Note: the PDK is modified. The flow below ran on ASAP7 with modified .lib files, in which the cells' delays, pin capacitances and power were randomly rescaled. The results are therefore not those of the original ASAP7. The other PDK files (.lef, .gds, wire RC) are unchanged.

[src/rtl/multiplier_arbiter_if.sv]
// Client and multiplier-side signals of the shared-multiplier arbiter.
interface multiplier_arbiter_if #(
  parameter int unsigned BITS       = 4,
  parameter int unsigned REQUESTERS = 4
);
  logic [REQUESTERS-1:0]      i_request;
  logic [REQUESTERS*BITS-1:0] i_multiplicand;
  logic [REQUESTERS*BITS-1:0] i_multiplier;
  logic [REQUESTERS-1:0]      o_grant;
  logic [REQUESTERS-1:0]      o_done;
  logic [REQUESTERS-1:0]      o_error;
  logic [2*BITS-1:0]          o_product;
  logic                       o_mul_start;
  logic [BITS-1:0]            o_mul_multiplicand;
  logic [BITS-1:0]            o_mul_multiplier;
  logic                       i_mul_finished;
  logic [2*BITS-1:0]          i_mul_product;

  // Clients plus the multiplier: drive requests/operands and the completion.
  modport master (
    output i_request, i_multiplicand, i_multiplier, i_mul_finished, i_mul_product,
    input  o_grant, o_done, o_error, o_product, o_mul_start,
           o_mul_multiplicand, o_mul_multiplier
  );

  // The arbiter itself.
  modport slave (
    input  i_request, i_multiplicand, i_multiplier, i_mul_finished, i_mul_product,
    output o_grant, o_done, o_error, o_product, o_mul_start,
           o_mul_multiplicand, o_mul_multiplier
  );
endinterface

[src/rtl/multiplier_arbiter.sv]
// Round-robin arbiter sharing one sequential multiplier between several clients.
module multiplier_arbiter #(
  parameter int unsigned BITS       = 4,
  parameter int unsigned REQUESTERS = 4,
  parameter int unsigned TIMEOUT    = 64
) (
  input  logic                 i_clock,
  input  logic                 i_reset,
  multiplier_arbiter_if.slave  bus
);
  localparam int unsigned IDX_W = $clog2(REQUESTERS);
  localparam int unsigned CNT_W = $clog2(TIMEOUT);
  localparam int unsigned PW    = 2 * BITS;

  typedef enum logic [1:0] {S_IDLE, S_START, S_BUSY, S_DONE} state_e;

  state_e                state_q, state_d;
  logic [REQUESTERS-1:0] grant_q, grant_d;
  logic [REQUESTERS-1:0] done_q, done_d;
  logic [REQUESTERS-1:0] error_q, error_d;
  logic [PW-1:0]         product_q, product_d;
  logic                  start_q, start_d;
  logic [BITS-1:0]       mcand_q, mcand_d;
  logic [BITS-1:0]       mplier_q, mplier_d;
  logic [IDX_W-1:0]      ptr_q, ptr_d;
  logic [IDX_W-1:0]      winner_q, winner_d;
  logic [CNT_W-1:0]      cnt_q, cnt_d;

  logic                  arb_found_c;
  logic [IDX_W-1:0]      arb_win_c;
  logic [IDX_W-1:0]      arb_idx_c;
  logic                  timeout_c;

  // Round-robin pick: first asserted request scanning from the pointer upward.
  always_comb begin
    arb_found_c = 1'b0;
    arb_win_c   = '0;
    arb_idx_c   = '0;
    for (int unsigned i = 0; i < REQUESTERS; i++) begin
      arb_idx_c = IDX_W'((32'(ptr_q) + i) % REQUESTERS);
      if (!arb_found_c && bus.i_request[arb_idx_c]) begin
        arb_found_c = 1'b1;
        arb_win_c   = arb_idx_c;
      end
    end
  end

  assign timeout_c = (cnt_q == CNT_W'(TIMEOUT - 1));

  // State register and datapath flops.
  always_ff @(posedge i_clock) begin
    if (i_reset) begin
      state_q   <= S_IDLE;
      grant_q   <= '0;
      done_q    <= '0;
      error_q   <= '0;
      product_q <= '0;
      start_q   <= 1'b0;
      mcand_q   <= '0;
      mplier_q  <= '0;
      ptr_q     <= '0;
      winner_q  <= '0;
      cnt_q     <= '0;
    end else begin
      state_q   <= state_d;
      grant_q   <= grant_d;
      done_q    <= done_d;
      error_q   <= error_d;
      product_q <= product_d;
      start_q   <= start_d;
      mcand_q   <= mcand_d;
      mplier_q  <= mplier_d;
      ptr_q     <= ptr_d;
      winner_q  <= winner_d;
      cnt_q     <= cnt_d;
    end
  end

  // Next-state logic.
  always_comb begin
    state_d = state_q;
    unique case (state_q)
      S_IDLE:  if (arb_found_c) state_d = S_START;
      S_START: state_d = S_BUSY;
      S_BUSY:  if (bus.i_mul_finished || timeout_c) state_d = S_DONE;
      S_DONE:  state_d = S_IDLE;
      default: state_d = S_IDLE;
    endcase
  end

  // Registered outputs and datapath updates; finished beats timeout.
  always_comb begin
    grant_d   = grant_q;
    done_d    = '0;
    error_d   = '0;
    product_d = product_q;
    start_d   = 1'b0;
    mcand_d   = mcand_q;
    mplier_d  = mplier_q;
    ptr_d     = ptr_q;
    winner_d  = winner_q;
    cnt_d     = cnt_q;
    unique case (state_q)
      S_IDLE: begin
        grant_d = '0;
        if (arb_found_c) begin
          grant_d  = REQUESTERS'(1) << arb_win_c;
          winner_d = arb_win_c;
          mcand_d  = bus.i_multiplicand[32'(arb_win_c) * BITS +: BITS];
          mplier_d = bus.i_multiplier[32'(arb_win_c) * BITS +: BITS];
          start_d  = 1'b1;
        end
      end
      S_START: cnt_d = '0;
      S_BUSY: begin
        cnt_d = cnt_q + CNT_W'(1);
        if (bus.i_mul_finished) begin
          product_d = bus.i_mul_product;
          done_d    = grant_q;
          grant_d   = '0;
        end else if (timeout_c) begin
          error_d = grant_q;
          grant_d = '0;
        end
      end
      S_DONE: begin
        grant_d = '0;
        ptr_d   = (winner_q == IDX_W'(REQUESTERS - 1)) ? '0 : winner_q + IDX_W'(1);
      end
      default: grant_d = '0;
    endcase
  end

  assign bus.o_grant            = grant_q;
  assign bus.o_done             = done_q;
  assign bus.o_error            = error_q;
  assign bus.o_product          = product_q;
  assign bus.o_mul_start        = start_q;
  assign bus.o_mul_multiplicand = mcand_q;
  assign bus.o_mul_multiplier   = mplier_q;
endmodule

[src/flat_wrapper.sv]
// flat-port wrapper written by rule: the top's interface ports become plain ports
module multiplier_arbiter_flat 
#(
  parameter int unsigned BITS       = 4,
  parameter int unsigned REQUESTERS = 4,
  parameter int unsigned TIMEOUT    = 64
)
  (i_clock, i_reset, bus_i_request, bus_i_multiplicand, bus_i_multiplier, bus_i_mul_finished, bus_i_mul_product, bus_o_grant, bus_o_done, bus_o_error, bus_o_product, bus_o_mul_start, bus_o_mul_multiplicand, bus_o_mul_multiplier);
  multiplier_arbiter_if #(.BITS(BITS), .REQUESTERS(REQUESTERS)) bus_i ();
  input  logic i_clock;
  input  logic i_reset;
  input wire logic [$bits(bus_i.i_request)-1:0] bus_i_request;
  input wire logic [$bits(bus_i.i_multiplicand)-1:0] bus_i_multiplicand;
  input wire logic [$bits(bus_i.i_multiplier)-1:0] bus_i_multiplier;
  input wire logic [$bits(bus_i.i_mul_finished)-1:0] bus_i_mul_finished;
  input wire logic [$bits(bus_i.i_mul_product)-1:0] bus_i_mul_product;
  output wire logic [$bits(bus_i.o_grant)-1:0] bus_o_grant;
  output wire logic [$bits(bus_i.o_done)-1:0] bus_o_done;
  output wire logic [$bits(bus_i.o_error)-1:0] bus_o_error;
  output wire logic [$bits(bus_i.o_product)-1:0] bus_o_product;
  output wire logic [$bits(bus_i.o_mul_start)-1:0] bus_o_mul_start;
  output wire logic [$bits(bus_i.o_mul_multiplicand)-1:0] bus_o_mul_multiplicand;
  output wire logic [$bits(bus_i.o_mul_multiplier)-1:0] bus_o_mul_multiplier;
  assign bus_i.i_request = bus_i_request;
  assign bus_i.i_multiplicand = bus_i_multiplicand;
  assign bus_i.i_multiplier = bus_i_multiplier;
  assign bus_i.i_mul_finished = bus_i_mul_finished;
  assign bus_i.i_mul_product = bus_i_mul_product;
  assign bus_o_grant = bus_i.o_grant;
  assign bus_o_done = bus_i.o_done;
  assign bus_o_error = bus_i.o_error;
  assign bus_o_product = bus_i.o_product;
  assign bus_o_mul_start = bus_i.o_mul_start;
  assign bus_o_mul_multiplicand = bus_i.o_mul_multiplicand;
  assign bus_o_mul_multiplier = bus_i.o_mul_multiplier;
  multiplier_arbiter #(.BITS(BITS), .REQUESTERS(REQUESTERS), .TIMEOUT(TIMEOUT)) u_core (.i_clock(i_clock), .i_reset(i_reset), .bus(bus_i));
endmodule
[config.mk]
export PLATFORM = asap7
export DESIGN_NAME = multiplier_arbiter_flat
export DESIGN_NICKNAME = d
export VERILOG_FILES = /design/src/rtl/multiplier_arbiter_if.sv /design/src/rtl/multiplier_arbiter.sv /design/src/flat_wrapper.sv
export SDC_FILE = /design/constraint.sdc
export NUM_CORES = 1
export LEC_CHECK = 0
export BUFFER_PORTS_ARGS = -buffer_cell BUFx2_ASAP7_75t_R
export CAP_MARGIN = 20
export CORE_UTILIZATION = 35
export CORNER = WC
export CTS_BUF_LIST = BUFx16f_ASAP7_75t_R
export DETAILED_ROUTE_END_ITERATION = 10
export PLACE_DENSITY = 0.63
export SYNTH_ARGS = -nofsm -noshare
export SYNTH_HDL_FRONTEND = slang
export SYNTH_SLANG_ARGS = --single-unit
export WC_NLDM_LIB_FILES = /design/modified/asap7sc7p5t_AO_RVT_SS_nldm_211120.lib /design/modified/asap7sc7p5t_INVBUF_RVT_SS_nldm_220122.lib /design/modified/asap7sc7p5t_OA_RVT_SS_nldm_211120.lib /design/modified/asap7sc7p5t_SIMPLE_RVT_SS_nldm_211120.lib /design/modified/asap7sc7p5t_SEQ_RVT_SS_nldm_220123.lib
[constraint.sdc]
# times in ps, capacitances in fF
create_clock -name i_clock -period 820 [get_ports i_clock]
set_input_delay 41 -clock i_clock [delete_from_list [all_inputs] [get_ports i_clock]]
set_output_delay 41 -clock i_clock [all_outputs]
set_load 1 [all_outputs]
[asap7_excerpts/config.mk]
# From asap7/config.mk (excerpt)
# A value set with ?= is a default, which the design's own settings replace.
export DONT_USE_CELLS          = *x1p*_ASAP7* *xp*_ASAP7*
export DONT_USE_CELLS          += SDF* ICG*
export IO_PLACER_H             ?= M4
export IO_PLACER_V             ?= M5
export MIN_ROUTING_LAYER       ?= M2
export MIN_CLK_ROUTING_LAYER   ?= M4
export MAX_ROUTING_LAYER       ?= M7
[asap7_excerpts/tech.lef]
# From asap7/lef/asap7_tech_1x_201209.lef (excerpt)
LAYER M2
  TYPE ROUTING ;
  DIRECTION HORIZONTAL ;
  WIDTH 0.018 ;
  PITCH 0.045 0.036 ;
END M2
LAYER M3
  TYPE ROUTING ;
  DIRECTION VERTICAL ;
  PITCH 0.036 ;
  WIDTH 0.018 ;
END M3
LAYER M4
  TYPE ROUTING ;
  DIRECTION HORIZONTAL ;
  PITCH 0.048 ;
  WIDTH 0.024 ;
END M4
LAYER M5
  TYPE ROUTING ;
  DIRECTION VERTICAL ;
  PITCH 0.048 ;
  WIDTH 0.024 ;
END M5
LAYER M6
  TYPE ROUTING ;
  DIRECTION HORIZONTAL ;
  PITCH 0.064 ;
  WIDTH 0.032 ;
END M6
LAYER M7
  TYPE ROUTING ;
  DIRECTION VERTICAL ;
  PITCH 0.064 ;
  WIDTH 0.032 ;
  TYPE ROUTING ;
  DIRECTION VERTICAL ;
END M7
# From asap7/lef/asap7sc7p5t_28_R_1x_220121a.lef (excerpt)
SITE asap7sc7p5t
  CLASS CORE ;
  SIZE 0.054 BY 0.270 ;
END asap7sc7p5t
[asap7_excerpts/setRC.tcl]
# From asap7/setRC.tcl (excerpt)
# kohm/um and fF/um, for estimates until the routed wires are extracted.
set_layer_rc -layer M2 -resistance 4.62311E-02 -capacitance 1.84542E-01
set_layer_rc -layer M3 -resistance 3.63251E-02 -capacitance 1.53955E-01
set_layer_rc -layer M4 -resistance 2.03083E-02 -capacitance 1.89434E-01
set_layer_rc -layer M5 -resistance 1.93005E-02 -capacitance 1.71593E-01
set_layer_rc -layer M6 -resistance 1.18619E-02 -capacitance 1.76146E-01
set_layer_rc -layer M7 -resistance 1.25311E-02 -capacitance 1.47030E-01
set_wire_rc -signal -resistance 3.23151E-02 -capacitance 1.73323E-01
set_wire_rc -clock -resistance 5.13971E-02 -capacitance 1.44549E-01
[asap7_excerpts/modified/cells.lib]
/* modified .lib: these are not the original PDK's values */
/* An excerpt, not the whole library; the values are the modified ones that the flow read. It holds,
   for a selection of cell families, the type with the most instances after synthesis of the first
   run. Some cells of the worst setup path after synthesis of the first run are included. Some of
   that path's arcs have their delay table, with only the index points near the path's slews and
   loads. Of an arc's conditions, only those that set its delay on the path are kept. Further tables
   are examples, with their first few index points only. Units and nominal conditions, the same in
   each file, are given once. Other cells, attributes and tables are omitted. */
/* /design/modified/asap7sc7p5t_AO_RVT_SS_nldm_211120.lib (modified) */
library (asap7sc7p5t_AO_RVT_SS_nldm_211120) {
  delay_model : table_lookup;
  capacitive_load_unit (1,ff);
  leakage_power_unit : "1pW";
  time_unit : "1ps";
  voltage_unit : "1V";
  nom_voltage : 0.63;
  lu_table_template (delay_template_7x7_x1) {
    variable_1 : input_net_transition;
    variable_2 : total_output_net_capacitance;
  }
  cell (AO21x1_ASAP7_75t_R) {
    area : 0.08748;
    leakage_power () {
      value : 1994.46;
    }
    pin (Y) {
      direction : output;
      function : "(A1 * A2) + (B)";
      timing () {
        related_pin : "A2";
        timing_sense : positive_unate;
        timing_type : combinational;
        cell_rise (delay_template_7x7_x1) {
          index_1 ("20, 40");
          index_2 ("0.72, 1.44, 2.88");
          values ( \
            "44.129, 51.9926, 66.5437", \
            "52.5489, 60.4853, 75.0194" \
          );
        }
      }
    }
    pin (A1) {
      direction : input;
      capacitance : 0.612262;
      rise_capacitance : 0.612262;
      fall_capacitance : 0.603401;
    }
    pin (A2) {
      direction : input;
      capacitance : 0.62862;
      rise_capacitance : 0.628337;
      fall_capacitance : 0.62862;
    }
    pin (B) {
      direction : input;
      capacitance : 0.629678;
      rise_capacitance : 0.625156;
      fall_capacitance : 0.629678;
    }
  }
  cell (AO222x2_ASAP7_75t_R) {
    area : 0.17496;
    pin (Y) {
      direction : output;
      function : "(A1 * A2) + (B1 * B2) + (C1 * C2)";
      timing () {
        related_pin : "B1";
        timing_sense : positive_unate;
        timing_type : combinational;
        when : "(A1 * !A2 * B2 * !C1 * !C2)";
        cell_rise (delay_template_7x7_x1) {
          index_1 ("20, 40, 80");
          index_2 ("1.44, 2.88, 5.76");
          values ( \
            "61.9533, 71.3848, 87.3765", \
            "72.5105, 81.9021, 97.9211", \
            "90.3364, 99.9277, 116.088" \
          );
        }
      }
    }
    pin (A1) {
      direction : input;
      capacitance : 0.601989;
      rise_capacitance : 0.597318;
      fall_capacitance : 0.601989;
    }
    pin (A2) {
      direction : input;
      capacitance : 0.56649;
      rise_capacitance : 0.56649;
      fall_capacitance : 0.56525;
    }
    pin (B1) {
      direction : input;
      capacitance : 0.598333;
      rise_capacitance : 0.59306;
      fall_capacitance : 0.598333;
    }
    pin (B2) {
      direction : input;
      capacitance : 0.547688;
      rise_capacitance : 0.547688;
      fall_capacitance : 0.545573;
    }
    pin (C1) {
      direction : input;
      capacitance : 0.651462;
      rise_capacitance : 0.651462;
      fall_capacitance : 0.650284;
    }
    pin (C2) {
      direction : input;
      capacitance : 0.599853;
      rise_capacitance : 0.599853;
      fall_capacitance : 0.593349;
    }
  }
}
/* /design/modified/asap7sc7p5t_INVBUF_RVT_SS_nldm_220122.lib (modified) */
library (asap7sc7p5t_INVBUF_RVT_SS_nldm_211120) {
  lu_table_template (delay_template_7x7_x1) {
    variable_1 : input_net_transition;
    variable_2 : total_output_net_capacitance;
  }
  cell (BUFx2_ASAP7_75t_R) {
    area : 0.0729;
    leakage_power () {
      value : 4035.83;
    }
    pin (Y) {
      direction : output;
      function : "A";
    }
    pin (A) {
      direction : input;
      capacitance : 0.572345;
      rise_capacitance : 0.572345;
      fall_capacitance : 0.572204;
    }
  }
  cell (BUFx6f_ASAP7_75t_R) {
    area : 0.1458;
    pin (Y) {
      direction : output;
      function : "A";
      timing () {
        related_pin : "A";
        timing_sense : positive_unate;
        timing_type : combinational;
        cell_rise (delay_template_7x7_x1) {
          index_1 ("160, 320");
          index_2 ("5.76, 11.52");
          values ( \
            "64.0423, 71.6707", \
            "83.5512, 91.7592" \
          );
        }
        cell_fall (delay_template_7x7_x1) {
          index_1 ("10, 20, 40");
          index_2 ("2.88, 5.76");
          values ( \
            "27.3511, 30.9345", \
            "31.1129, 34.7679", \
            "38.5439, 42.2239" \
          );
        }
      }
    }
    pin (A) {
      direction : input;
      capacitance : 1.26474;
      rise_capacitance : 1.26474;
      fall_capacitance : 1.26336;
    }
  }
  cell (INVx1_ASAP7_75t_R) {
    area : 0.04374;
    leakage_power () {
      value : 848.59;
    }
    pin (Y) {
      direction : output;
      function : "!A";
      timing () {
        related_pin : "A";
        timing_sense : negative_unate;
        timing_type : combinational;
        cell_rise (delay_template_7x7_x1) {
          index_1 ("5, 10, 20");
          index_2 ("0.72, 1.44, 2.88");
          values ( \
            "17.6861, 26.0295, 42.5041", \
            "20.8358, 29.2367, 45.7302", \
            "27.0738, 35.6513, 52.1818" \
          );
        }
      }
    }
    pin (A) {
      direction : input;
      capacitance : 0.561403;
      rise_capacitance : 0.561403;
      fall_capacitance : 0.560769;
    }
  }
}
/* /design/modified/asap7sc7p5t_OA_RVT_SS_nldm_211120.lib (modified) */
library (asap7sc7p5t_OA_RVT_SS_nldm_211120) {
  lu_table_template (delay_template_7x7_x1) {
    variable_1 : input_net_transition;
    variable_2 : total_output_net_capacitance;
  }
  power_lut_template (power_template_7x7_x1) {
    variable_1 : input_transition_time;
    variable_2 : total_output_net_capacitance;
  }
  cell (OA211x2_ASAP7_75t_R) {
    area : 0.11664;
    leakage_power () {
      value : 5544.46;
    }
    pin (Y) {
      direction : output;
      function : "(A1 * B * C) + (A2 * B * C)";
      internal_power () {
        related_pin : "C";
        when : "(!A1 * A2 * B)";
        rise_power (power_template_7x7_x1) {
          index_1 ("5, 10, 20");
          index_2 ("1.44, 2.88, 5.76");
          values ( \
            "0.220632, 0.226414, 0.234635", \
            "0.219595, 0.225393, 0.233691", \
            "0.217768, 0.224027, 0.232208" \
          );
        }
      }
    }
    pin (A1) {
      direction : input;
      capacitance : 0.38464;
      rise_capacitance : 0.382546;
      fall_capacitance : 0.38464;
    }
    pin (A2) {
      direction : input;
      capacitance : 0.409193;
      rise_capacitance : 0.409193;
      fall_capacitance : 0.40881;
    }
    pin (B) {
      direction : input;
      capacitance : 0.310201;
      rise_capacitance : 0.310201;
      fall_capacitance : 0.305945;
    }
    pin (C) {
      direction : input;
      capacitance : 0.318883;
      rise_capacitance : 0.318883;
      fall_capacitance : 0.313029;
    }
  }
  cell (OAI21x1_ASAP7_75t_R) {
    area : 0.11664;
    pin (Y) {
      direction : output;
      function : "(!A1 * !A2) + (!B)";
      timing () {
        related_pin : "A1";
        timing_sense : negative_unate;
        timing_type : combinational;
        cell_rise (delay_template_7x7_x1) {
          index_1 ("10, 20");
          index_2 ("5.76, 11.52");
          values ( \
            "73.0698, 127.788", \
            "77.7088, 132.453" \
          );
        }
      }
    }
    pin (A1) {
      direction : input;
      capacitance : 0.874004;
      rise_capacitance : 0.874004;
      fall_capacitance : 0.865708;
    }
    pin (A2) {
      direction : input;
      capacitance : 0.743212;
      rise_capacitance : 0.743212;
      fall_capacitance : 0.741624;
    }
    pin (B) {
      direction : input;
      capacitance : 0.992426;
      rise_capacitance : 0.991644;
      fall_capacitance : 0.992426;
    }
  }
}
/* /design/modified/asap7sc7p5t_SIMPLE_RVT_SS_nldm_211120.lib (modified) */
library (asap7sc7p5t_SIMPLE_RVT_SS_nldm_211120) {
  lu_table_template (delay_template_7x7_x1) {
    variable_1 : input_net_transition;
    variable_2 : total_output_net_capacitance;
  }
  power_lut_template (power_template_7x7_x1) {
    variable_1 : input_transition_time;
    variable_2 : total_output_net_capacitance;
  }
  cell (AND2x2_ASAP7_75t_R) {
    area : 0.08748;
    leakage_power () {
      value : 2823.07;
    }
    pin (Y) {
      direction : output;
      function : "(A * B)";
      timing () {
        related_pin : "A";
        timing_sense : positive_unate;
        timing_type : combinational;
        cell_rise (delay_template_7x7_x1) {
          index_1 ("5, 10, 20");
          index_2 ("1.44, 2.88");
          values ( \
            "33.4313, 40.1346", \
            "35.116, 41.816", \
            "38.2109, 44.89" \
          );
        }
      }
    }
    pin (A) {
      direction : input;
      capacitance : 0.519095;
      rise_capacitance : 0.519095;
      fall_capacitance : 0.507099;
    }
    pin (B) {
      direction : input;
      capacitance : 0.56885;
      rise_capacitance : 0.56827;
      fall_capacitance : 0.56885;
    }
  }
  cell (NAND2x1_ASAP7_75t_R) {
    area : 0.08748;
    leakage_power () {
      value : 1387.06;
    }
    pin (Y) {
      direction : output;
      function : "(!A) + (!B)";
      timing () {
        related_pin : "A";
        timing_sense : negative_unate;
        timing_type : combinational;
        cell_fall (delay_template_7x7_x1) {
          index_1 ("40, 80, 160");
          index_2 ("0.72, 1.44, 2.88");
          values ( \
            "26.3899, 32.2985, 42.7814", \
            "33.589, 41.3941, 54.2608", \
            "41.5721, 52.758, 70.1499" \
          );
        }
      }
    }
    pin (A) {
      direction : input;
      capacitance : 1.01739;
      rise_capacitance : 1.01739;
      fall_capacitance : 0.981662;
    }
    pin (B) {
      direction : input;
      capacitance : 1.01689;
      rise_capacitance : 1.01679;
      fall_capacitance : 1.01689;
    }
  }
  cell (NOR2x1_ASAP7_75t_R) {
    area : 0.08748;
    leakage_power () {
      value : 1893.54;
    }
    pin (Y) {
      direction : output;
      function : "(!A * !B)";
      timing () {
        related_pin : "A";
        timing_sense : negative_unate;
        timing_type : combinational;
        cell_rise (delay_template_7x7_x1) {
          index_1 ("5, 10, 20");
          index_2 ("0.72, 1.44, 2.88");
          values ( \
            "14.6419, 19.5245, 29.1832", \
            "16.3556, 21.2745, 30.9728", \
            "19.3223, 24.2779, 34.0352" \
          );
        }
      }
      internal_power () {
        related_pin : "B";
        rise_power (power_template_7x7_x1) {
          index_1 ("5, 10");
          index_2 ("0.72, 1.44, 2.88");
          values ( \
            "0.234573, 0.237986, 0.239861", \
            "0.228283, 0.232378, 0.235804" \
          );
        }
      }
    }
    pin (A) {
      direction : input;
      capacitance : 0.921401;
      rise_capacitance : 0.89483;
      fall_capacitance : 0.921401;
    }
    pin (B) {
      direction : input;
      capacitance : 0.936541;
      rise_capacitance : 0.936541;
      fall_capacitance : 0.934852;
    }
  }
  cell (OR3x1_ASAP7_75t_R) {
    area : 0.08748;
    leakage_power () {
      value : 1742.52;
    }
    pin (Y) {
      direction : output;
      function : "(A) + (B) + (C)";
      timing () {
        related_pin : "A";
        timing_sense : positive_unate;
        timing_type : combinational;
        cell_rise (delay_template_7x7_x1) {
          index_1 ("5, 10");
          index_2 ("0.72, 1.44, 2.88");
          values ( \
            "19.2508, 24.1277, 33.4729", \
            "20.996, 25.8969, 35.2861" \
          );
        }
      }
    }
    pin (A) {
      direction : input;
      capacitance : 0.565654;
      rise_capacitance : 0.565654;
      fall_capacitance : 0.564892;
    }
    pin (B) {
      direction : input;
      capacitance : 0.52623;
      rise_capacitance : 0.519438;
      fall_capacitance : 0.52623;
    }
    pin (C) {
      direction : input;
      capacitance : 0.526767;
      rise_capacitance : 0.517565;
      fall_capacitance : 0.526767;
    }
  }
  cell (XOR2x2_ASAP7_75t_R) {
    area : 0.16038;
    leakage_power () {
      value : 7373.03;
    }
    pin (Y) {
      direction : output;
      function : "(A * !B) + (!A * B)";
      timing () {
        related_pin : "A";
        timing_sense : positive_unate;
        timing_type : combinational;
        when : "!B";
        cell_rise (delay_template_7x7_x1) {
          index_1 ("5, 10, 20");
          index_2 ("1.44, 2.88");
          values ( \
            "41.7916, 49.5161", \
            "43.6344, 51.3424", \
            "46.8088, 54.5166" \
          );
        }
      }
    }
    pin (A) {
      direction : input;
      capacitance : 0.982816;
      rise_capacitance : 0.908868;
      fall_capacitance : 0.982816;
    }
    pin (B) {
      direction : input;
      capacitance : 1.04534;
      rise_capacitance : 1.04534;
      fall_capacitance : 1.03606;
    }
  }
}
/* /design/modified/asap7sc7p5t_SEQ_RVT_SS_nldm_220123.lib (modified) */
library (asap7sc7p5t_SEQ_RVT_SS_nldm_220123) {
  lu_table_template (delay_template_7x7) {
    variable_1 : input_net_transition;
    variable_2 : total_output_net_capacitance;
  }
  power_lut_template (passive_power_template_7x1) {
    variable_1 : input_transition_time;
  }
  cell (DFFHQNx1_ASAP7_75t_R) {
    area : 0.2916;
    leakage_power () {
      value : 6076.1;
    }
    pin (QN) {
      direction : output;
      function : "IQN";
      timing () {
        related_pin : "CLK";
        timing_sense : non_unate;
        timing_type : rising_edge;
        cell_rise (delay_template_7x7) {
          index_1 ("5, 10, 20");
          index_2 ("2.88, 5.76");
          values ( \
            "108.637, 134.393", \
            "110.842, 136.594", \
            "115.321, 141.082" \
          );
        }
      }
    }
    pin (CLK) {
      direction : input;
      capacitance : 0.393041;
      rise_capacitance : 0.392979;
      fall_capacitance : 0.393041;
      internal_power () {
        when : "(!D * !QN)";
        fall_power (passive_power_template_7x1) {
          index_1 ("5, 10, 20");
          values ( \
            "0.690492, 0.687274, 0.681006" \
          );
        }
      }
    }
    pin (D) {
      direction : input;
      capacitance : 0.461759;
      rise_capacitance : 0.461759;
      fall_capacitance : 0.456418;
    }
    ff (IQN,IQNN) {
      clocked_on : "CLK";
      next_state : "!D";
    }
  }
}
The following results are with the modified .lib, not the original.
# Use of the excerpt's cells after synthesis of the first run
[synth_cell_usage]
columns = ["cell_type", "n", "area_um2"]
rows = [
  ["DFFHQNx1", 41, 11.956],
  ["INVx1", 41, 1.793],
  ["OA211x2", 31, 3.616],
  ["NOR2x1", 24, 2.100],
  ["BUFx2", 22, 1.604],
  ["AO21x1", 19, 1.662],
  ["NAND2x1", 16, 1.400],
  ["OR3x1", 9, 0.787],
  ["AO222x2", 8, 1.400],
  ["AND2x2", 5, 0.437],
  ["BUFx6f", 2, 0.292],
  ["XOR2x2", 1, 0.160],
  ["OAI21x1", 1, 0.117],
  ["other types (15)", 37, 4.199],
  ["all cells", 257, 31.522],
]

# Slew, load and delay along the worst setup path after synthesis of the first run
# No wires, ideal clock.
[synth_path_start]
path_kind = "register -> register"
launch_clk_at_ps = 0.0
[synth_path_arcs]
columns = ["cell_type", "pins", "edges", "input_slew_ps", "fanout", "output_load_fF", "cell_delay_ps"]
rows = [
  ["DFFHQNx1", "CLK->QN", "rise->rise", 0.0, 4, 3.86, 115.2],
  ["NAND2x1", "A->Y", "rise->fall", 87.7, 2, 1.36, 41.5],
  ["OA211x2", "B->Y", "fall->fall", 40.6, 1, 1.26, 96.1],
  ["BUFx6f", "A->Y", "fall->fall", 35.8, 9, 4.13, 38.6],
  ["OAI21x1", "A1->Y", "fall->rise", 16.1, 10, 6.92, 86.9],
  ["BUFx6f", "A->Y", "rise->rise", 191.3, 10, 6.43, 68.8],
  ["AO21x1", "A2->Y", "rise->rise", 29.9, 1, 0.59, 46.9],
  ["AO222x2", "B1->Y", "rise->rise", 24.2, 1, 0.46, 57.8],
]
[synth_path_end]
t_arrival_ps = 551.7
required_time_ps = 783.5
slack_ps = 231.8

The following results are with the modified .lib, not the original.
==> results of run 1 <==
power by group through the flow:
| stage | clock, mW | sequential, mW | combinational (mW) |
|---|---|---|---|
| finish | 0.0621 | 0.0825 | 0.0307 |
| CTS | 0.0630 | 0.0825 | 0.0309 |
| global placement | 0 | 0.0843 | 0.0307 |
| global route | 0.0642 | 0.0827 | 0.0322 |
| detailed placement | 0 | 0.0843 | 0.0308 |
| floorplan | 0 | 0.0838 | 0.0242 |
cell families after synthesis:
| logic type | Yosys count | share of synthesized area |
|---|---|---|
| xor+xnor | 1 | 0.00509 |
| compound gates | 80 | 0.297 |
| buf+inv | 67 | 0.122 |
| simple gates | 68 | 0.197 |
| flops | 41 | 0.379 |
layout by cell type, fill, tap and decap left out, types with 2 or more instances in the layout:
cell type   n
AND3x1      5
OR5x1       2
OA21x2     10
OR3x1       9
BUFx16f     5
NAND2x1    16
INVx1      42
AO21x1     19
AOI211x1    3
OA211x2    31
AO222x2     8
AND2x2      5
AOI21x1     5
BUFx2      80
AO32x1      2
NOR2x1     24
DFFHQNx1   41
OR2x2       2
per-stage QoR:
stage          power [mW]  utilization  cell area, µm²
5_1_grt             0.179        0.451            39.2
6_report            0.175        0.451            39.2
3_3_place_gp        0.115        0.431            37.4
2_1_floorplan       0.108            -            31.5
3_5_place_dp        0.115        0.431            37.4
4_1_cts             0.176        0.451            39.2
path summary, 6_finish.rpt:
kind,from,slack [ps],to
worst max-delay path,u_core.state_q[1],134,u_core.bus.o_grant[2]
worst min-delay path,bus_i_mul_finished,46,u_core.bus.o_error[3]
worst max register to register,u_core.state_q[1],134,u_core.bus.o_grant[2]
worst min register to register,u_core.bus.o_grant[2],105,u_core.bus.o_error[2]
routing by layer:
layer,part of all wire,GRT usage,vias up,wire [µm]
M1,-,-,997,-
M2,0.41,0.132,1252,268
M3,0.42,0.106,134,278
M4,0.14,0.0412,24,89
M5,0.029,0.0208,0,19
M6,0,0,0,0
M7,0,0,-,0
area by class of cell:
type	instances	area (µm²)
multi-input combinational	149	15.7
tap	68	1.98
clock inverter	3	0.204
sequential	41	12.0
fill	436	47.6
clock buffer	5	1.60
inverter	42	1.85
timing repair buffer	80	5.83
worst reg2reg max path, stage delays in order, from the launching register on:
cell and delay [ps]:
DFFHQNx1 156, INVx1 136, OA211x2 163, AO21x1 87, AO32x1 95, AND2x2 42
state kept, by name, summed over array words and instances (netlist names):
register                       cells
u_core.bus.o_error                 4
u_core.bus.o_grant                 4
u_core.state_q                     2
u_core.bus.o_product               8
u_core.cnt_q                       6
u_core.bus.o_mul_multiplicand      4
u_core.ptr_q                       2
u_core.winner_q                    2
u_core.bus.o_done                  4
u_core.bus.o_mul_multiplier        4
u_core.bus.o_mul_start             1
==> results.ini, run 1 <==
[synthesis]
yosysTopAreaCellShare=0.379
synthCells=257
synth_fp_nets=304
synthArstFlopShare=0
avgSynthCellArea_um2=0.123
ys_seq_area_frac=0.379
ys_top_cells_by_area=DFFHQNx1, OA211x2, NOR2x1
synth_common_cells=DFFHQNx1, INVx1, OA211x2
synth.distinct_cells=28
yosys_register_bits=41
synth-main-ff-cell=DFFHQNx1
yosysWarnings=1
synth.largest_area_cell=DFFHQNx1
syn_area_um2=31.5

[critical_path]
cp_cell_sequence=INVx1, OA211x2, AO21x1, AO32x1, AND2x2
cp.required_ps=873
cp_max_fo=10
max_stage_delay_ps=163
cp_top_family=compound AO/OA/AOI/OAI gates
criticalPathCategory=flip-flop to flip-flop
critPathBufInv=1
crit_cells=5
reg2reg_depth=5
worst_path_max_delay_cell=OA211x2
crit_path_end_kind=flip-flop
start_kind=flip-flop
arrival_ps=740

[routing]
first_pass_iters=4
antenna_left=0
route.detailed.drc=0
wirelength_um=655
viasPerCell=6.20
wl_per_cell_um=1.69
vias=2407
drt_iter0_drc=87

[power_and_ir_drop]
p_clk_frac=0.354
p_switching_mw=0.0331
swShare=0.189
powerDensity_nw_per_um2=4480
p_int_mw=0.141
pwr-share-seq=0.470
static-leakage-power_nw=926
share_comb_of_total_power=0.175
ir_worst_vdd_mv=1.93

[timing]
fmax_ghz=1.46
finalClockSkew_ps=3.34
slew_headroom=0.341
fin_crit_ps=686
whs_ps=45.7
rsz0062_at_grt=false
finalSetupViolCount=0
final-max-slew-violation-count=0
tightest_slew_ps=211
hold_viol=0
tns_ps=0
fin_ws_ps=134
fin_crit_sh=0.837

[hold_path]
hold_class=primary input to flip-flop
hold_depth=3

[global_route]
grt_pass1_vias=2252
grt_overflow=0
grt_pass1_wl_mm=1.05
grt_max_degree=21
grtUsageTotal=0.0606

[clocking]
clock_path_buffers=2
cts-hold-fix-buffers=0
clk_pin_slew_ps=16
clk_latency_ps=62
cts_buffers=5
htreeDepth=2
cts_num_sinks=41
cts_setup_buffers=0
cts_resized=0
cts_tree=built
root_buffer=BUFx16f

[floorplan]
chipWidth_um=11.5
io_pins=76
num_rows=34
dieArea_um2=132
core_um2=86.8
die_h_um=11.5
start_util=0.363

[status]
status=finished clean

[placed_design]
dp_hpwl_um=492
dp_worst_setup_slack_ps=143
port_buffers=75
gp_congestion=0.534
placed_cells=380

[finish]
antenna_cells=0
instances_no_fill=388
layout.nets=366
drive_gt1_frac=0.456
syn2layout_area_growth_pct=24.2

[flow_run]
drv_cap=0

Power figures use the tool's default switching activity.
==> run 2: changes to the inputs <==
--- a/config.mk
+++ b/config.mk
@@ -11,7 +11,7 @@
 export CORNER = WC
 export CTS_BUF_LIST = BUFx16f_ASAP7_75t_R
 export DETAILED_ROUTE_END_ITERATION = 10
-export PLACE_DENSITY = 0.63
+export PLACE_DENSITY = 0.65
 export SYNTH_ARGS = -nofsm -noshare
 export SYNTH_HDL_FRONTEND = slang
 export SYNTH_SLANG_ARGS = --single-unit
==> constraint.sdc (replaced) <==
# times in ps, capacitances in fF
create_clock -name i_clock -period 592 [get_ports i_clock]
set_input_delay 29.6 -clock i_clock [delete_from_list [all_inputs] [get_ports i_clock]]
set_output_delay 29.6 -clock i_clock [all_outputs]
set_load 1 [all_outputs]
The following results are with the modified .lib, not the original.
==> run 2 against run 1 <==
Register-to-register slack worse by 110 ps. Critical path depth grew 1. Design area up 2.2%. Via count grew 1.8%. Non-clock buffer count increased by 8. Die area did not move. Global-route usage shrank 0.15 points. Largest power group unchanged.
==> results.ini, run 2 (synthesis gave the netlist of run 1 again) <==
[status]
status=finished clean

[critical_path]
cp.required_ps=641
max_stage_delay_ps=107
crit_top_cell=OA211x2
crit_path_end_kind=flip-flop
cp_cell_sequence=NAND2x1, OA211x2, BUFx2, OA211x2, AO21x1, AO222x2
critPathBufInv=1
cp_max_fo=15
criticalPathCategory=flip-flop to flip-flop
start_kind=flip-flop
arrival_ps=618
worst_path_max_delay_cell=OA211x2
cp_top_family=compound AO/OA/AOI/OAI gates

[timing]
tightest_slew_ps=210
finalClockSkew_ps=3.74
rsz0062_at_grt=false
slew_headroom=0.343
fin_crit_ps=569
fin_crit_sh=0.961
final-max-slew-violation-count=0
tns_ps=0
whs_ps=34.0
fin_ws_ps=23.1
finalSetupViolCount=0
hold_viol=0
fmax_ghz=1.76

[clocking]
cts_num_sinks=41
cts-hold-fix-buffers=0
cts_buffers=5
clk_latency_ps=62
cts_resized=0
clk_pin_slew_ps=16
htreeDepth=2
root_buffer=BUFx16f
cts_tree=built
clock_path_buffers=2
cts_setup_buffers=0

[finish]
mostFrequentLayoutCell=BUFx2
final_util=0.462
antenna_cells=0
drive_gt1_frac=0.473
largest_register_ffs=8
layout.nets=374
final_cell_mix=BUFx2, INVx1, DFFHQNx1, OA211x2, NOR2x1
syn2layout_area_growth_pct=27.0
n_fill_cell=444

[routing]
wirelength_um=648
drt_iter0_drc=33
vias=2451
viasPerCell=6.19
route.detailed.drc=0
first_pass_iters=3
wl_per_cell_um=1.64
antenna_left=0

[floorplan]
die_h_um=11.5
dieArea_um2=132
chipWidth_um=11.5
num_rows=34
start_util=0.363
io_pins=76
core_um2=86.8

[power_and_ir_drop]
total_power_mw=0.257
share_comb_of_total_power=0.171
swShare=0.185
p_switching_mw=0.0476
p_int_mw=0.208
static-leakage-power_nw=965
pwr-share-seq=0.443
p_clk_frac=0.386
ir_worst_vdd_mv=3.21
powerDensity_nw_per_um2=6410

[global_route]
use_m3=0.104
busiest_layer=M2
grt_overflow=0
grtUsageTotal=0.0590
m2_usage=0.138
use_m4=0.0349
grt_max_degree=21
grt_pass1_wl_mm=1.05
grt_pass1_vias=2301

[hold_path]
hold_class=primary input to flip-flop

[placed_design]
gp_congestion=0.531
dp_worst_setup_slack_ps=34.2
port_buffers=75
dp_hpwl_um=507

[flow_run]
drv_cap=0

run 2: changes by cell type in the layout (fill, tap and decap cells not counted), sizes merged:
cell / change
BUF: +9
INV: -1
run 2: power groups by stage:
stage	logic (mW)	registers [mW]	clock network (mW)
5_1_grt	0.0458	0.114	0.101
6_report	0.0439	0.114	0.0989
3_3_place_gp	0.0438	0.116	0
2_1_floorplan	0.0333	0.116	0
4_1_cts	0.0441	0.114	0.0993
3_5_place_dp	0.0440	0.116	0
run 2: worst register-to-register path, stage by stage (launching register included):
cell and delay, ps:
DFFHQNx1 103, NAND2x1 39, OA211x2 107, BUFx2 64, OA211x2 87, AO21x1 57
AO222x2 100
run 2: final timing paths:
path                                            start                        endpoint  slack, ps  depth (start not counted)
worst min register to register  u_core.bus.o_grant[2]            u_core.bus.o_done[2]        104                          1
worst max-delay path                  u_core.ptr_q[0]  u_core.bus.o_mul_multiplier[0]         23                          6
worst min-delay path               bus_i_mul_finished           u_core.bus.o_error[1]         34                          3
worst max register to register        u_core.ptr_q[0]  u_core.bus.o_mul_multiplier[0]         23                          6
run 2: cell type report:
| class | count | area [µm²] | area share |
|---|---|---|---|
| Clock inverter | 2 | 0.160 | 0.00401 |
| Inverter | 42 | 1.85 | 0.0462 |
| Multi-Input combinational cell | 149 | 15.7 | 0.393 |
| Timing Repair Buffer | 88 | 6.43 | 0.161 |
| Tap cell | 68 | 1.98 | 0.0495 |
| Clock buffer | 6 | 1.92 | 0.0481 |
| Sequential cell | 41 | 12.0 | 0.299 |
run 2: metrics by stage:
stage,instance area [µm²],cells
after floorplan,31.5,257
after global placement,38.0,388
after detailed placement,38.0,388
after CTS,40.0,396
after global routing,40.0,396
final,40.0,396
run 2: metal layers:
metal  vias up  part of all wire  wire (µm)
M7           -                 0          0
M6           0                 0          0
M5           0             0.026         17
M4          20              0.13         84
M3         153              0.42        274
M2        1265              0.42        273
M1        1013                 -          -
==> run 3: changes to the inputs <==
--- a/config.mk
+++ b/config.mk
@@ -7,11 +7,12 @@
 export LEC_CHECK = 0
 export BUFFER_PORTS_ARGS = -buffer_cell BUFx2_ASAP7_75t_R
 export CAP_MARGIN = 20
+export CORE_MARGIN = 3
 export CORE_UTILIZATION = 35
 export CORNER = WC
 export CTS_BUF_LIST = BUFx16f_ASAP7_75t_R
 export DETAILED_ROUTE_END_ITERATION = 10
-export PLACE_DENSITY = 0.65
+export PLACE_DENSITY = 0.63
 export SYNTH_ARGS = -nofsm -noshare
 export SYNTH_HDL_FRONTEND = slang
 export SYNTH_SLANG_ARGS = --single-unit
==> constraint.sdc (replaced) <==
# times in ps, capacitances in fF
create_clock -name i_clock -period 723 [get_ports i_clock]
set_input_delay 36.15 -clock i_clock [delete_from_list [all_inputs] [get_ports i_clock]]
set_output_delay 36.15 -clock i_clock [all_outputs]
set_load 1 [all_outputs]
The following results are with the modified .lib, not the original.
==> run 3 against run 2 <==
Clock power is 30% lower. Critical endpoint is now u_core.bus.o_mul_multiplier[2]. Clock-buffer cell count is 1 lower. Design area shrank 2.0%. Register-to-register slack better by 79 ps. Clock skew is 0.41 ps lower. Total power is 23% lower. Sequential power is 18% lower. Cell count fell by 1.8%. Maximum frequency fell by 8.4%. Die area is 82% higher.
==> results.ini, run 3 (synthesis gave the netlist of run 1 again) <==
[critical_path]
cp_max_fo=8
reg2reg_slack_ps=102
cp_top_family=compound AO/OA/AOI/OAI gates
reg2reg_depth=5
r2r-end=u_core.bus.o_mul_multiplier[2]
cp_cell_sequence=INVx1, AO21x1, AOI211x1, NOR3x1, AO222x2
crit_path_end_kind=flip-flop
cp.required_ps=772
max_stage_delay_ps=125
criticalPathCategory=flip-flop to flip-flop
critPathBufInv=1
arrival_ps=669
worst_path_max_delay_cell=AO222x2
start_kind=flip-flop
r2r-start=u_core.ptr_q[1]

[finish]
largest_register_ffs=8
antenna_cells=0
drive_gt1_frac=0.461
mostFrequentLayoutCell=BUFx2
final_cell_mix=BUFx2, INVx1, DFFHQNx1, OA211x2, NOR2x1
instances_no_fill=389
syn2layout_area_growth_pct=24.5
layout.nets=368
postLayoutCellArea_um2=39.2

[global_route]
grtUsageTotal=0.0396
grt_pass1_vias=2264
grt_overflow=0
grt_pass1_wl_mm=1.22
grt_max_degree=21

[timing]
tns_ps=0
finalClockSkew_ps=3.33
fmax_ghz=1.61
slew_headroom=0.355
final-max-slew-violation-count=0
fin_crit_ps=621
hold_viol=0
finalSetupViolCount=0
tightest_slew_ps=207
rsz0062_at_grt=false
fin_crit_sh=0.859

[clocking]
cts_setup_buffers=0
cts_buffers=5
cts_tree=built
clock_path_buffers=2
root_buffer=BUFx16f
cts-hold-fix-buffers=0
clk_latency_ps=61
clk_pin_slew_ps=15
cts_num_sinks=41
htreeDepth=2
cts_resized=0

[hold_path]
hold_start=bus_i_mul_finished
hold_class=primary input to flip-flop
hold_depth=3
holdPathEnd=u_core.bus.o_error[1]

[routing]
dr_wl_m3_um=278
drt_iter0_drc=78
wirelength_um=812
antenna_left=0
vias=2432
first_pass_iters=4
wl_per_cell_um=2.09
viasPerCell=6.25
wl_m2_um=287
m4_length_um=202
route.detailed.drc=0

[floorplan]
core_um2=86.8
die_h_um=15.5
chipWidth_um=15.5
io_pins=76
num_rows=34
dieArea_um2=240
start_util=0.363

[flow_run]
drv_cap=0

[placed_design]
port_buffers=75
dp_hpwl_um=651
place_area_um2=37.5
placed_cells=382
gp_congestion=0.525

[power_and_ir_drop]
static-leakage-power_nw=929
ir_worst_vdd_mv=1.74
powerDensity_nw_per_um2=5040
total_power_mw=0.198

[status]
status=finished clean

-- run 3: final cells by class --
| type | count | area, µm² |
|---|---|---|
| clock inverter | 2 | 0.131 |
| sequential | 41 | 12.0 |
| multi-input combinational | 149 | 15.7 |
| fill | 443 | 47.5 |
| clock buffer | 5 | 1.60 |
| timing repair buffer | 82 | 5.98 |
| inverter | 42 | 1.85 |
| tap | 68 | 1.98 |
-- run 3: how the worst max path moves through the flow --
stage / from / endpoint / slack (ps) / cells past startpoint
2_1_floorplan: u_core.ptr_q[0] / u_core.bus.o_mul_multiplicand[0] / 135 / 7
5_1_grt: u_core.ptr_q[1] / u_core.bus.o_mul_multiplier[2] / 78 / 5
4_1_cts: u_core.ptr_q[1] / u_core.bus.o_mul_multiplier[2] / 107 / 5
3_3_place_gp: u_core.ptr_q[1] / u_core.bus.o_mul_multiplier[2] / 112 / 5
6_report: u_core.ptr_q[1] / u_core.bus.o_mul_multiplier[2] / 102 / 5
3_5_place_dp: u_core.ptr_q[1] / u_core.bus.o_mul_multiplier[2] / 117 / 5
-- run 3: per-layer routing --
layer | part of all wire | GRT usage | vias to the layer above
M7 | 0 | 0 | -
M6 | 0 | 0 | 0
M5 | 0.053 | 0.0188 | 0
M4 | 0.25 | 0.0505 | 20
M3 | 0.34 | 0.0544 | 175
M2 | 0.35 | 0.0766 | 1237
M1 | - | - | 1000
-- run 3: worst register-to-register path: stages (launching register included) --
cell      delay (ps)
DFFHQNx1         120
INVx1             70
AO21x1            75
AOI211x1         102
NOR3x1           116
AO222x2          126
-- run 3: metrics by stage --
| stage | setup WS (ps) | util | hold slack [ps] |
|---|---|---|---|
| 2_1_floorplan | 135 | - | 70.8 |
| 3_3_place_gp | 112 | 0.432 | 106 |
| 3_5_place_dp | 117 | 0.432 | 106 |
| 4_1_cts | 107 | 0.452 | 39.8 |
| 5_1_grt | 78.4 | 0.452 | 43.1 |
| 6_report | 102 | 0.452 | 40.0 |
-- run 3: report_power, final --
group / internal [mW] / switching [mW]
clock network: 0.0495 / 0.0196
registers: 0.0903 / 0.00277
logic: 0.0202 / 0.0147
